File: config.mk
export PLATFORM = asap7
export DESIGN_NAME = fetch_stage
export DESIGN_NICKNAME = d
export VERILOG_FILES = /design/src/rtl/fetch_stage_pkg.sv /design/src/rtl/fetch_stage_ifid_reg.sv /design/src/rtl/fetch_stage.sv
export SDC_FILE = /design/constraint.sdc
export NUM_CORES = 1
export LEC_CHECK = 0
export BUFFER_PORTS_ARGS = -buffer_cell BUFx2_ASAP7_75t_R
export CAP_MARGIN = 20
export CORE_ASPECT_RATIO = 0.5
export CORE_MARGIN = 3
export CORE_UTILIZATION = 41
export CORNER = TC
export CTS_BUF_LIST = BUFx4_ASAP7_75t_R
export CTS_CLUSTER_DIAMETER = 30
export DETAILED_ROUTE_END_ITERATION = 6
export GPL_TIMING_DRIVEN = 0
export PLACE_DENSITY = 0.74
export REMOVE_ABC_BUFFERS = 1
export SYNTH_ARGS = -nofsm -noshare
export SYNTH_HDL_FRONTEND = slang
export SYNTH_SLANG_ARGS = --single-unit
export TNS_END_PERCENT = 20
File: constraint.sdc
# times in ps, capacitances in fF
create_clock -name clock -period 410 [get_ports clock]
set_clock_uncertainty 20 [all_clocks]
set_input_delay 20.5 -clock clock [delete_from_list [all_inputs] [get_ports clock]]
set_output_delay 20.5 -clock clock [all_outputs]
set_load 1 [all_outputs]
File: src/rtl/fetch_stage_pkg.sv
// Shared constants and types for the instruction-fetch stage: NOP encoding,
// default memory depth / reset PC, IF/ID control encoding and PC wrap helper.
package fetch_stage_pkg;

    localparam int unsigned IMEM_DEPTH_DEFAULT = 512;
    localparam int unsigned RESET_PC_DEFAULT   = 0;
    localparam logic [31:0] NOP_INST           = 32'h0000_0000;

    typedef enum logic [1:0] {
        IFID_HOLD   = 2'd0,
        IFID_LOAD   = 2'd1,
        IFID_BUBBLE = 2'd2
    } ifid_ctrl_e;

    // Sequential word-index increment, wrapping at the top of instruction memory.
    function automatic logic [31:0] wrap_inc(input logic [31:0] pc, input int unsigned depth);
        return (pc == 32'(depth - 1)) ? 32'd0 : pc + 32'd1;
    endfunction

endpackage

File: src/rtl/fetch_stage_ifid_reg.sv
// IF/ID pipeline register: loads a fetched instruction, holds it, or inserts a
// NOP bubble according to the control code from the fetch stage.
module ifid_reg
    import fetch_stage_pkg::*;
(
    input  logic        clock,
    input  logic        resetn,
    input  ifid_ctrl_e  ctrl,
    input  logic [31:0] inst_in,
    input  logic [31:0] pc1_in,
    output logic [31:0] inst,
    output logic [31:0] pc1,
    output logic        valid
);

    logic [31:0] inst_reg, inst_next;
    logic [31:0] pc1_reg, pc1_next;
    logic        valid_reg, valid_next;

    always_comb begin
        inst_next  = inst_reg;
        pc1_next   = pc1_reg;
        valid_next = valid_reg;
        case (ctrl)
            IFID_LOAD: begin
                inst_next  = inst_in;
                pc1_next   = pc1_in;
                valid_next = 1'b1;
            end
            IFID_BUBBLE: begin
                inst_next  = NOP_INST;
                pc1_next   = 32'd0;
                valid_next = 1'b0;
            end
            default: ;
        endcase
    end

    always_ff @(posedge clock or negedge resetn) begin
        if (!resetn) begin
            inst_reg  <= NOP_INST;
            pc1_reg   <= 32'd0;
            valid_reg <= 1'b0;
        end else begin
            inst_reg  <= inst_next;
            pc1_reg   <= pc1_next;
            valid_reg <= valid_next;
        end
    end

    assign inst  = inst_reg;
    assign pc1   = pc1_reg;
    assign valid = valid_reg;

endmodule

File: src/rtl/fetch_stage.sv
// Instruction-fetch stage: word-indexed PC with branch redirect and stall hold,
// IF/ID register, and a running count of valid fetches.
module fetch_stage
    import fetch_stage_pkg::*;
#(
    parameter int unsigned IMEM_DEPTH = IMEM_DEPTH_DEFAULT,
    parameter int unsigned RESET_PC   = RESET_PC_DEFAULT
)(
    input  logic        clock,
    input  logic        resetn,
    input  logic        stall,
    input  logic        flush,
    input  logic        branch_taken,
    input  logic [31:0] branch_target,
    input  logic [31:0] inst_in,
    output logic [31:0] pc_out,
    output logic [31:0] ifid_inst,
    output logic [31:0] ifid_pc1,
    output logic        ifid_valid,
    output logic [31:0] fetch_count
);

    localparam logic [31:0] RESET_PC_W = 32'(RESET_PC % IMEM_DEPTH);

    logic [31:0] pc_reg, pc_next, pc_seq;
    logic [31:0] count_reg, count_next;
    ifid_ctrl_e  ifid_ctrl;

    assign pc_seq = wrap_inc(pc_reg, IMEM_DEPTH);

    // Redirect beats stall; a flush during a stall still squashes IF/ID.
    always_comb begin
        pc_next   = pc_seq;
        ifid_ctrl = IFID_LOAD;
        if (branch_taken) begin
            pc_next   = branch_target % IMEM_DEPTH;
            ifid_ctrl = IFID_BUBBLE;
        end else if (stall) begin
            pc_next   = pc_reg;
            ifid_ctrl = flush ? IFID_BUBBLE : IFID_HOLD;
        end else if (flush) begin
            ifid_ctrl = IFID_BUBBLE;
        end
    end

    assign count_next = (ifid_ctrl == IFID_LOAD) ? count_reg + 32'd1 : count_reg;

    always_ff @(posedge clock or negedge resetn) begin
        if (!resetn) begin
            pc_reg    <= RESET_PC_W;
            count_reg <= 32'd0;
        end else begin
            pc_reg    <= pc_next;
            count_reg <= count_next;
        end
    end

    ifid_reg u_ifid_reg (
        .clock   (clock),
        .resetn  (resetn),
        .ctrl    (ifid_ctrl),
        .inst_in (inst_in),
        .pc1_in  (pc_seq),
        .inst    (ifid_inst),
        .pc1     (ifid_pc1),
        .valid   (ifid_valid)
    );

    assign pc_out      = pc_reg;
    assign fetch_count = count_reg;

endmodule
# After elaboration in Yosys (flattened, before gate mapping)
# Cells that the tools add are included.
# W data, S select, Z words.
# classes
muxes,10
n_eq_ne,4
n_addsub,2
n_reduce_logical,1
# op_table
op,count
$pmux W32 S2,2
$mux W32,3
$add A32 B1 Y32 const B,2
$eq A32 B9 Y1 const B,1
$mux W2,4
$eq A2 B1 Y1 const B,1
$eq A2 B2 Y1 const B,1
$ne A2 B1 Y1 const B,1
$pmux W1 S2,1
$reduce_bool A2 Y1,1
# word_totals
register_bits,129
inputBits,69

# Depth between registers and ports, before layout
# Gate-level depths: netlist of run 1.
# depth
word_depth,5
ltp_mapped,8
mapped_depth_nobuf,5

# By module
# A second synthesis of run 1 with hierarchy kept.
# unflattened
cells_unflattened,604
area_unflattened_um2,93.531
# by_module_without_submodules
module,area_each_um2,cells_per_inst,n_inst,seq_area_each_um2
fetch_stage,55.258,393,1,24.261
ifid_reg,38.272,211,1,24.640

# Worst setup path after synthesis of run 1
# OpenSTA, ideal clock, no wires.
# synth_path
kind,register to register
start,reg count_reg[1] (netlist: fetch_count[1])
end,reg count_reg[26] (netlist: fetch_count[26])
t_required_ps,363.2
n_path_buf,2
arrival_time_ps,303.6
stages_incl_launch_ff,8
path_slack_ps,59.5
cell_sequence,DFFASRHQNx1 -> OR5x1 -> OR4x1 -> BUFx6f -> OR3x1 -> BUFx4f -> OR4x1 -> AOI22x1
# synth_via
elab_chain_cells,1
# synth_rtl
item,line,text
start: declaration,fetch_stage.sv:26,"logic [31:0] count_reg, count_next;"
start signal: assignment,fetch_stage.sv:54,count_reg <= count_next;
$add A32 B1 Y32,fetch_stage.sv:46,assign count_next = (ifid_ctrl == IFID_LOAD) ? count_reg + 32'd1 : count_reg;
# No other way between the ends.
# A chain may end at the register's enable or synchronous reset.

# Final worst setup path of run 1
# layout_path
start,reg pc_reg[0] (netlist: pc_out[0])
end,reg u_ifid_reg.pc1_reg[27] (netlist: u_ifid_reg.pc1[27])
# layout_via
elab_chain_cells,3
# layout_rtl
item,line,text
start: declaration,fetch_stage.sv:25,"logic [31:0] pc_reg, pc_next, pc_seq;"
start signal: assignment,fetch_stage.sv:53,pc_reg <= pc_next;
$add A32 B1 Y32 or $eq A32 B9 Y1 (tied branches),fetch_stage_pkg.sv:17,return (pc == 32'(depth - 1)) ? 32'd0 : pc + 32'd1;
$mux W32 *,fetch_stage_pkg.sv:17,
$pmux W32 S2 *,fetch_stage_ifid_reg.sv:24,case (ctrl)
end signal: assignment,fetch_stage_ifid_reg.sv:46,pc1_reg <= pc1_next;
end: declaration,fetch_stage_ifid_reg.sv:17,"logic [31:0] pc1_reg, pc1_next;"
# Every way passes the cells marked *; elsewhere a longest branch is shown, timed or not.

==> results by group, run 1 <==
Run status
  – Status: finished clean

Synth
  – Cell accounting for the most synthesized area: DFFASRHQNx1
  – Number of distinct library cells after synthesis: 30
  – Post-synthesis sequential area ratio: 53.2%
  – Post-Syn Area: 91.9 sq um
  – Top cells by area, synth: DFFASRHQNx1 (53%), AO32x1 (8.5%), INVx1 (6.3%)
  – Syn Area/Cell: 0.150 sq um
  – Mapped Cells: 613
  – Share of the synthesized area in the top cell type: 53.2%
  – Synthesis Warnings: 1
  – Seq cells post-synth: 129

Placement
  – GPL Wtd Cong: 0.561
  – Post-DP Area: 110 sq um
  – HPWL after DPL: 1890 um
  – Input/output buffers: 174
  – Setup slack after placement: -45.0 ps

Worst setup path
  – Crit. End Element: register
  – Worst setup startpoint: pc_out[0]$_DFFE_PN0P_
  – Worst EP required: 445 ps
  – R2R depth: 5
  – Setup CP Type: register to register
  – Worst Setup Start Kind: register
  – Critical R2R Launch: pc_out[0]$_DFFE_PN0P_
  – Data arrival, critical path: 436 ps
  – Crit Path Max Fanout: 13

Power and ir drop
  – Sequential Power Share: 42.5%
  – Leak: 94.3 nW
  – VDD IR max: 2.31 mV
  – Combinational Power Share: 22.2%
  – Psw: 0.000228 W
  – Cell Int Power: 0.000426 W
  – Power per Cell Area: 5200 nW/um^2
  – Sw Share: 34.8%
  – Clk pwr share: 35.3%

Floorplan
  – Cell Rows: 38
  – Die W: 27.2 um
  – Die height: 16.6 um
  – Core outline area: 217 sq um
  – Initial Util: 42.4%
  – Ports: 198
  – Die area: 451 sq um

Run
  – MaxCap Viol Count: 0

Timing
  – F_max: 2490 MHz
  – Final setup fails: 0
  – Final critical-path required period: 402 ps
  – Final hold vios: 0
  – Rel. slew slack: 10.3%
  – RSZ-0062 raised after global routing: false
  – Final Max Tran Viols: 0
  – Tightest Pin Transition: 287 ps
  – Fin worst setup slack: 8.44 ps
  – Final worst-path cycle share: 97.9%

Route
  – Number of iterations in the first detailed-routing pass: 4
  – Via density: 6.91
  – Iteration-0 DRC Markers: 259
  – DRC viols: 0
  – Final wirelength: 2740 um
  – WL/cell: 2.36 um
  – Post-route ant nets: 0
  – Vias after detailed routing: 7993

Final layout
  – Final Net Count: 1137
  – Final core utilization: 58.0%
  – Proportion of layout cells with a drive suffix above 1: 42.0%
  – Most common cell after layout, fill and taps aside: BUFx2
  – Fin area: 126 sq um
  – P&R area growth vs syn: 36.7%
  – # fillers: 1061
  – N_diodes: 0
  – Commonest cells after routing, fill and taps aside: BUFx2 (346), INVx1 (133), DFFASRHQNx1 (129), TIEHIx1 (129), AO32x1 (67)

Clocking
  – Htree depth: 4
  – Post-CTS Setup Inserts: 0
  – Clock-pin transition on the worst setup and hold timing paths: 22 ps
  – CTS root buf: BUFx4
  – CTS Buf Count: 17
  – CTS tree: done
  – Clock sinks: 129
  – Clock Path Buffers: 2
  – Clk Latency, worst-skew pair: 75 ps

Global route
  – Vias in the first global route: 7326
  – Total Routing Usage GR: 7.10%
  – Largest net degree at the start of global routing: 64
  – First-pass GRT wire length: 4090 um
  – GRT overflow: 0

Worst hold path
  – Worst Hold Path Cells: 4
  – Hold crit path type: primary input to register
  – Hold path startpoint: branch_taken
-- per-layer routing --
layer | global-route usage [%] | routed length (um)
M5 | 3.80 | 242
M4 | 1.77 | 216
M3 | 16.2 | 1470
M7 | 0 | 0
M6 | 0 | 0
M2 | 12.5 | 804
-- final timing paths --
check | endpoint | slack [ps]
max | u_ifid_reg.pc1[27]$_DFFE_PN0P_ | 8
min | pc_out[27]$_DFFE_PN0P_ | 9
max reg2reg | u_ifid_reg.pc1[27]$_DFFE_PN0P_ | 8
min reg2reg | u_ifid_reg.pc1[16]$_DFFE_PN0P_ | 37
max in group asynchronous | pc_out[14]$_DFFE_PN0P_ | 284
min in group asynchronous | u_ifid_reg.inst[4]$_DFFE_PN0P_ | 12
-- metrics by stage --
step	setup TNS, ps	cells	hold slack [ps]	power, W
floorplan	0	700	-20.7	0.000349
global placement	-332	950	23.9	0.000399
detailed placement	-439	952	24.2	0.000404
CTS	0	1157	6.12	0.000657
global route	0	1157	4.24	0.000679
finish	0	1157	9.40	0.000654
-- cells by family after synthesis --
kind of cell | share of synthesized area (%)
AOI/OAI and AO/OA | 16.6
xor gates and xnor gates | 5.98
buffers and inverters | 9.76
DFF | 53.2
other | 0.0476
and+or+nand+nor | 14.4
-- synth_stat cells --
| library cell | n |
|---|---|
| INVx1 | 133 |
| DFFASRHQNx1 | 129 |
| AO32x1 | 67 |
| OR3x1 | 47 |
| BUFx2 | 38 |
| XNOR2x2 | 29 |
| OAI21x1 | 27 |
| OR4x1 | 24 |
| NAND2x1 | 18 |
| AO21x1 | 14 |
| AND2x2 | 13 |
| OA211x2 | 12 |
| OR2x2 | 10 |
| NOR2x1 | 8 |
| AND3x1 | 7 |
| OR5x1 | 6 |
| AND4x1 | 5 |
| AOI21x1 | 3 |
| OA21x2 | 3 |
| OAI22x1 | 3 |
| XNOR2x1 | 3 |
| AND5x1 | 2 |
| AOI22x1 | 2 |
| BUFx4f | 2 |
| OA22x2 | 2 |
| XOR2x2 | 2 |
| BUFx6f | 1 |
| NAND3x1 | 1 |
| NOR3x1 | 1 |
| TIEHIx1 | 1 |
-- critical path: stages, from the launching register on --
cell and delay (ps):
DFFASRHQNx1 86, OR4x2 75, OR3x1 74, OR3x1 62
XNOR2x2 36, AO32x1 23
-- timing repair --
action                                 CTS  global route
pin swaps                                0             0
endpoints found under the hold margin   96             0
setup endpoints to repair                1             1
resized for setup                        1             1
hold buffers                           173             0
-- layout make-up --
class	instances	area, sq um	area share (%)
clock buffers	19	1.94	1.54
repair buffers	349	26.2	20.9
tie cells	129	5.64	4.49
well taps	76	2.22	1.76
clock inverters	13	0.889	0.708
flip-flops and latches	129	48.9	38.9
inverters	133	5.82	4.63
multi-input cells	309	34.0	27.1
-- power by group through the flow --
stage	sequential [W]	combinational [W]	clock, W
CTS	0.000278	0.000145	0.000234
floorplan	0.000282	0.0000669	0
global route	0.000279	0.000154	0.000246
detailed placement	0.000285	0.000119	0
finish	0.000278	0.000145	0.000231
global placement	0.000284	0.000115	0
(Power assumes the default switching activity.)
==> inputs of run 2 (changes only) <==
BUFFER_PORTS_ARGS = -buffer_cell BUFx4_ASAP7_75t_R   (was -buffer_cell BUFx2_ASAP7_75t_R)
GPL_ROUTABILITY_DRIVEN = 0   (was not set)
clock period = 460 ps   (was 410 ps; I/O delays follow)
==> results by group, run 2 (same netlist as run 1, synthesis figures left out) <==
Run status
  – Status: finished clean

Timing
  – Final setup fails: 0
  – RSZ-0062 raised after global routing: false
  – F_max: 2350 MHz
  – Final Max Tran Viols: 0
  – Setup TNS: 0 ps
  – Final worst-path cycle share: 92.7%
  – Final hold vios: 0
  – Rel. slew slack: 10.3%
  – Final critical-path required period: 426 ps
  – Tightest Pin Transition: 287 ps

Placement
  – HPWL after DPL: 1860 um
  – Input/output buffers: 174
  – Dpl cells: 950

Worst setup path
  – Crit. End Element: register
  – Data arrival, critical path: 464 ps
  – Crit Path Max Fanout: 13
  – Worst Setup Start Kind: register
  – Worst EP required: 497 ps
  – Setup CP Type: register to register

Route
  – Iteration-0 DRC Markers: 213
  – Final wirelength: 2740 um
  – Number of iterations in the first detailed-routing pass: 4
  – Post-route ant nets: 0
  – WL/cell: 2.42 um
  – DRC viols: 0
  – Via density: 6.99
  – Vias after detailed routing: 7938

Clocking
  – CTS Buf Count: 17
  – Post-CTS Setup Inserts: 0
  – Htree depth: 4
  – CTS root buf: BUFx4
  – CTS Hold Buffers Added: 129
  – Clock Path Buffers: 2
  – Post-cts resize count: 0
  – Clock-pin transition on the worst setup and hold timing paths: 25 ps
  – Clock sinks: 129
  – Clk Latency, worst-skew pair: 76 ps
  – CTS tree: done

Power and ir drop
  – Combinational Power Share: 23.5%
  – Cell Int Power: 0.000395 W
  – Clk pwr share: 35.3%
  – Psw: 0.000205 W
  – Sequential Power Share: 41.2%
  – Power per Cell Area: 4650 nW/um^2
  – Total power: 0.000601 W
  – Leak: 106 nW
  – Sw Share: 34.2%
  – VDD IR max: 2.16 mV

Final layout
  – Post-route insts no fill: 1136
  – # fillers: 1045
  – Final Net Count: 1116
  – Most common cell after layout, fill and taps aside: BUFx4
  – P&R area growth vs syn: 40.5%
  – N_diodes: 0
  – Proportion of layout cells with a drive suffix above 1: 40.7%
  – Commonest cells after routing, fill and taps aside: BUFx4 (194), BUFx2 (152), INVx1 (133)

Run
  – MaxCap Viol Count: 0

Worst hold path
  – Hold crit path type: primary input to register

Floorplan
  – Core outline area: 217 sq um
  – Die height: 16.6 um
  – Cell Rows: 38
  – Die W: 27.2 um
  – Initial Util: 42.4%
  – Ports: 198
  – Die area: 451 sq um

Global route
  – First-pass GRT wire length: 3980 um
  – Largest net degree at the start of global routing: 130
  – Total Routing Usage GR: 6.93%
  – Vias in the first global route: 7093
  – GRT overflow: 0
run 2: cell count changes in the layout (fill, tap and decap cells not counted):
cell,before,now
BUFx2,346,152
BUFx4,20,194
INVx3,1,5
INVx2,8,5
INVx4,4,2
OR4x1,22,24
OR4x2,2,0
run 2: critical path, cell delays in order (launching register included):
cell,delay (ps)
DFFASRHQNx1,86
OR4x1,81
OR3x1,82
OR3x1,61
OR3x1,37
AOI21x1,13
BUFx2,20
run 2: final timing paths:
kind	slack, ps	to	cells past startpoint	from
setup / recovery	34	pc_out[27]$_DFFE_PN0P_	6	pc_out[0]$_DFFE_PN0P_
max in group asynchronous	332	fetch_count[31]$_DFFE_PN0P_	6	resetn
hold reg to reg	38	u_ifid_reg.pc1[16]$_DFFE_PN0P_	1	u_ifid_reg.pc1[16]$_DFFE_PN0P_
min in group asynchronous	11	u_ifid_reg.pc1[22]$_DFFE_PN0P_	6	resetn
hold / removal	4	pc_out[8]$_DFFE_PN0P_	5	branch_target[8]
setup reg to reg	34	pc_out[27]$_DFFE_PN0P_	6	pc_out[0]$_DFFE_PN0P_
run 2: area by class of cell:
cell class / count / area (sq um) / share of cell area (%)
inverter: 133 / 5.82 / 4.50
tap: 76 / 2.22 / 1.72
clock inverter: 12 / 0.831 / 0.643
clock buffer: 20 / 2.04 / 1.58
sequential: 129 / 48.9 / 37.9
multi-input combinational: 309 / 34.0 / 26.3
timing repair buffer: 328 / 29.7 / 23.0
tie: 129 / 5.64 / 4.37
run 2: layer usage:
metal | wire, um | GRT usage, % | vias up
M7 | 0 | 0 | -
M3 | 1490 | 15.6 | 591
M1 | - | - | 2834
M6 | 0 | 0 | 0
M4 | 231 | 2.13 | 192
M5 | 218 | 3.34 | 0
M2 | 805 | 12.4 | 4321
run 2: through the flow:
stage | util (%) | setup slack (ps) | cell area, sq um | hold slack (ps)
after floorplan | - | 83.2 | 94.3 | -18.2
final | 59.6 | 33.8 | 129 | 4.12
after CTS | 58.4 | 43.7 | 127 | 0.745
after detailed placement | 52.8 | 32.1 | 114 | 34.5
after global routing | 59.6 | 27.4 | 129 | -0.380
after global placement | 52.8 | 35.8 | 114 | 34.2
run 2: power groups by stage:
stage / Combinational (W) / Sequential, W / Clock [W]
6_report: 0.000141 / 0.000248 / 0.000212
5_1_grt: 0.000148 / 0.000248 / 0.000225
4_1_cts: 0.000135 / 0.000248 / 0.000213
3_5_place_dp: 0.000118 / 0.000254 / 0
3_3_place_gp: 0.000117 / 0.000253 / 0
2_1_floorplan: 0.0000596 / 0.000252 / 0
==> inputs of run 3 (changes only) <==
BUFFER_PORTS_ARGS = not set   (was -buffer_cell BUFx4_ASAP7_75t_R)
DONT_BUFFER_PORTS = 1   (was not set)
PLACE_DENSITY = 0.66   (was 0.74)
==> results by group, run 3 (same netlist as run 1, synthesis figures left out) <==
Final layout
  – Reg area: 48.9 sq um
  – Final Net Count: 1010
  – Commonest cells after routing, fill and taps aside: BUFx2 (219), INVx1 (133), DFFASRHQNx1 (129), TIEHIx1 (129), AO32x1 (67)
  – Final core utilization: 53.5%
  – Most common cell after layout, fill and taps aside: BUFx2
  – Post-route insts no fill: 1027
  – Proportion of layout cells with a drive suffix above 1: 33.9%
  – # fillers: 1045
  – P&R area growth vs syn: 26.0%
  – Footprint of the multi-input gates: 34.0 sq um
  – N_diodes: 0

Timing
  – Tightest Pin Transition: 287 ps
  – Final critical-path required period: 428 ps
  – Final Max Tran Viols: 0
  – Final worst-path cycle share: 93.0%
  – Setup TNS: 0 ps
  – Fin worst setup slack: 32.0 ps
  – Final hold vios: 0
  – Final setup fails: 0
  – RSZ-0062 raised after global routing: false
  – Rel. slew slack: 10.3%
  – F_max: 2340 MHz

Worst setup path
  – Data arrival, critical path: 464 ps
  – Crit. End Element: register
  – Setup CP Type: register to register
  – Worst Setup Start Kind: register
  – Crit Path Max Fanout: 13
  – R2R depth: 6
  – Worst EP required: 496 ps

Power and ir drop
  – Total power: 0.000551 W
  – Leak: 80.4 nW
  – VDD IR max: 2.06 mV
  – Power per Cell Area: 4750 nW/um^2

Global route
  – Largest net degree at the start of global routing: 130
  – First-pass GRT wire length: 3830 um
  – Vias in the first global route: 6500
  – GRT overflow: 0
  – Total Routing Usage GR: 6.73%

Worst hold path
  – Worst Hold Path Cells: 2
  – Hold crit path type: primary input to register

Route
  – WL/cell: 2.63 um
  – Iteration-0 DRC Markers: 234
  – Number of iterations in the first detailed-routing pass: 4
  – Vias after detailed routing: 7574
  – Post-route ant nets: 0
  – DRC viols: 0
  – DR WL M4: 302 um
  – M2 WL: 789 um
  – M3 Wirelength: 1420 um
  – Via density: 7.37
  – Final wirelength: 2710 um

Run status
  – Status: finished clean

Clocking
  – CTS Hold Buffers Added: 162
  – CTS root buf: BUFx4
  – Clock-pin transition on the worst setup and hold timing paths: 23 ps
  – Htree depth: 4
  – Clk Latency, worst-skew pair: 75 ps
  – Clock sinks: 129
  – CTS tree: done
  – Clock Path Buffers: 2
  – CTS Buf Count: 17
  – Post-CTS Setup Inserts: 0

Placement
  – HPWL after DPL: 1760 um
  – Setup slack after placement: 44.6 ps
  – Input/output buffers: 0
  – Dpl cells: 776

Floorplan
  – Die W: 27.2 um
  – Initial Util: 42.4%
  – Core outline area: 217 sq um
  – Die area: 451 sq um
  – Die height: 16.6 um
  – Cell Rows: 38
  – Ports: 198

Run
  – MaxCap Viol Count: 0
==> run 3: cell count changes in the layout (fill, tap and decap cells not counted), sizes merged <==
cell and change:
BUF -108, INV -1
==> run 3: per-stage QoR <==
step	hold slack, ps	instance area (sq um)
after global placement	-12.8	96.6
after detailed placement	-13.5	96.6
final	4.72	116
after floorplan	-18.2	94.3
after CTS	-39.0	111
after global routing	1.83	116
==> run 3: final timing paths <==
| path | from | endpoint | slack, ps |
|---|---|---|---|
| setup / recovery | pc_out[0]$_DFFE_PN0P_ | pc_out[27]$_DFFE_PN0P_ | 32 |
| hold / removal | stall | u_ifid_reg.pc1[8]$_DFFE_PN0P_ | 5 |
| setup reg to reg | pc_out[0]$_DFFE_PN0P_ | pc_out[27]$_DFFE_PN0P_ | 32 |
| hold reg to reg | fetch_count[22]$_DFFE_PN0P_ | fetch_count[22]$_DFFE_PN0P_ | 46 |
| max in group asynchronous | resetn | fetch_count[31]$_DFFE_PN0P_ | 288 |
| min in group asynchronous | resetn | u_ifid_reg.inst[2]$_DFFE_PN0P_ | 15 |
==> run 3: power by group <==
group / switching, W / internal [W] / total, W
clock: 0.000117 / 0.0000757 / 0.000192
sequential: 0.0000164 / 0.000231 / 0.000248
combinational: 0.0000587 / 0.0000517 / 0.000110
total: 0.000192 / 0.000359 / 0.000551
==> run 3: worst max-delay path: stages, from the launching register on <==
cell         delay [ps]
DFFASRHQNx1          85
OR4x1                80
OR3x1                83
OR3x1                64
OR3x1                37
AOI21x1              13
BUFx2                21
==> run 3: layer usage <==
metal	global-route usage (%)	share of wire (%)	vias up
M4	3.01	11	176
M2	12.2	29	4197
M3	14.5	53	583
M7	0	0	-
M5	2.92	7.0	0
M6	0	0	0
M1	-	-	2618
==> run 3: cell type report <==
cell class / instances / area share (%)
clock buffer: 18 / 1.59
sequential: 129 / 42.2
tap: 76 / 1.91
inverter: 133 / 5.02
clock inverter: 11 / 0.567
tie: 129 / 4.87
timing repair buffer: 222 / 14.5
multi-input combinational: 309 / 29.3
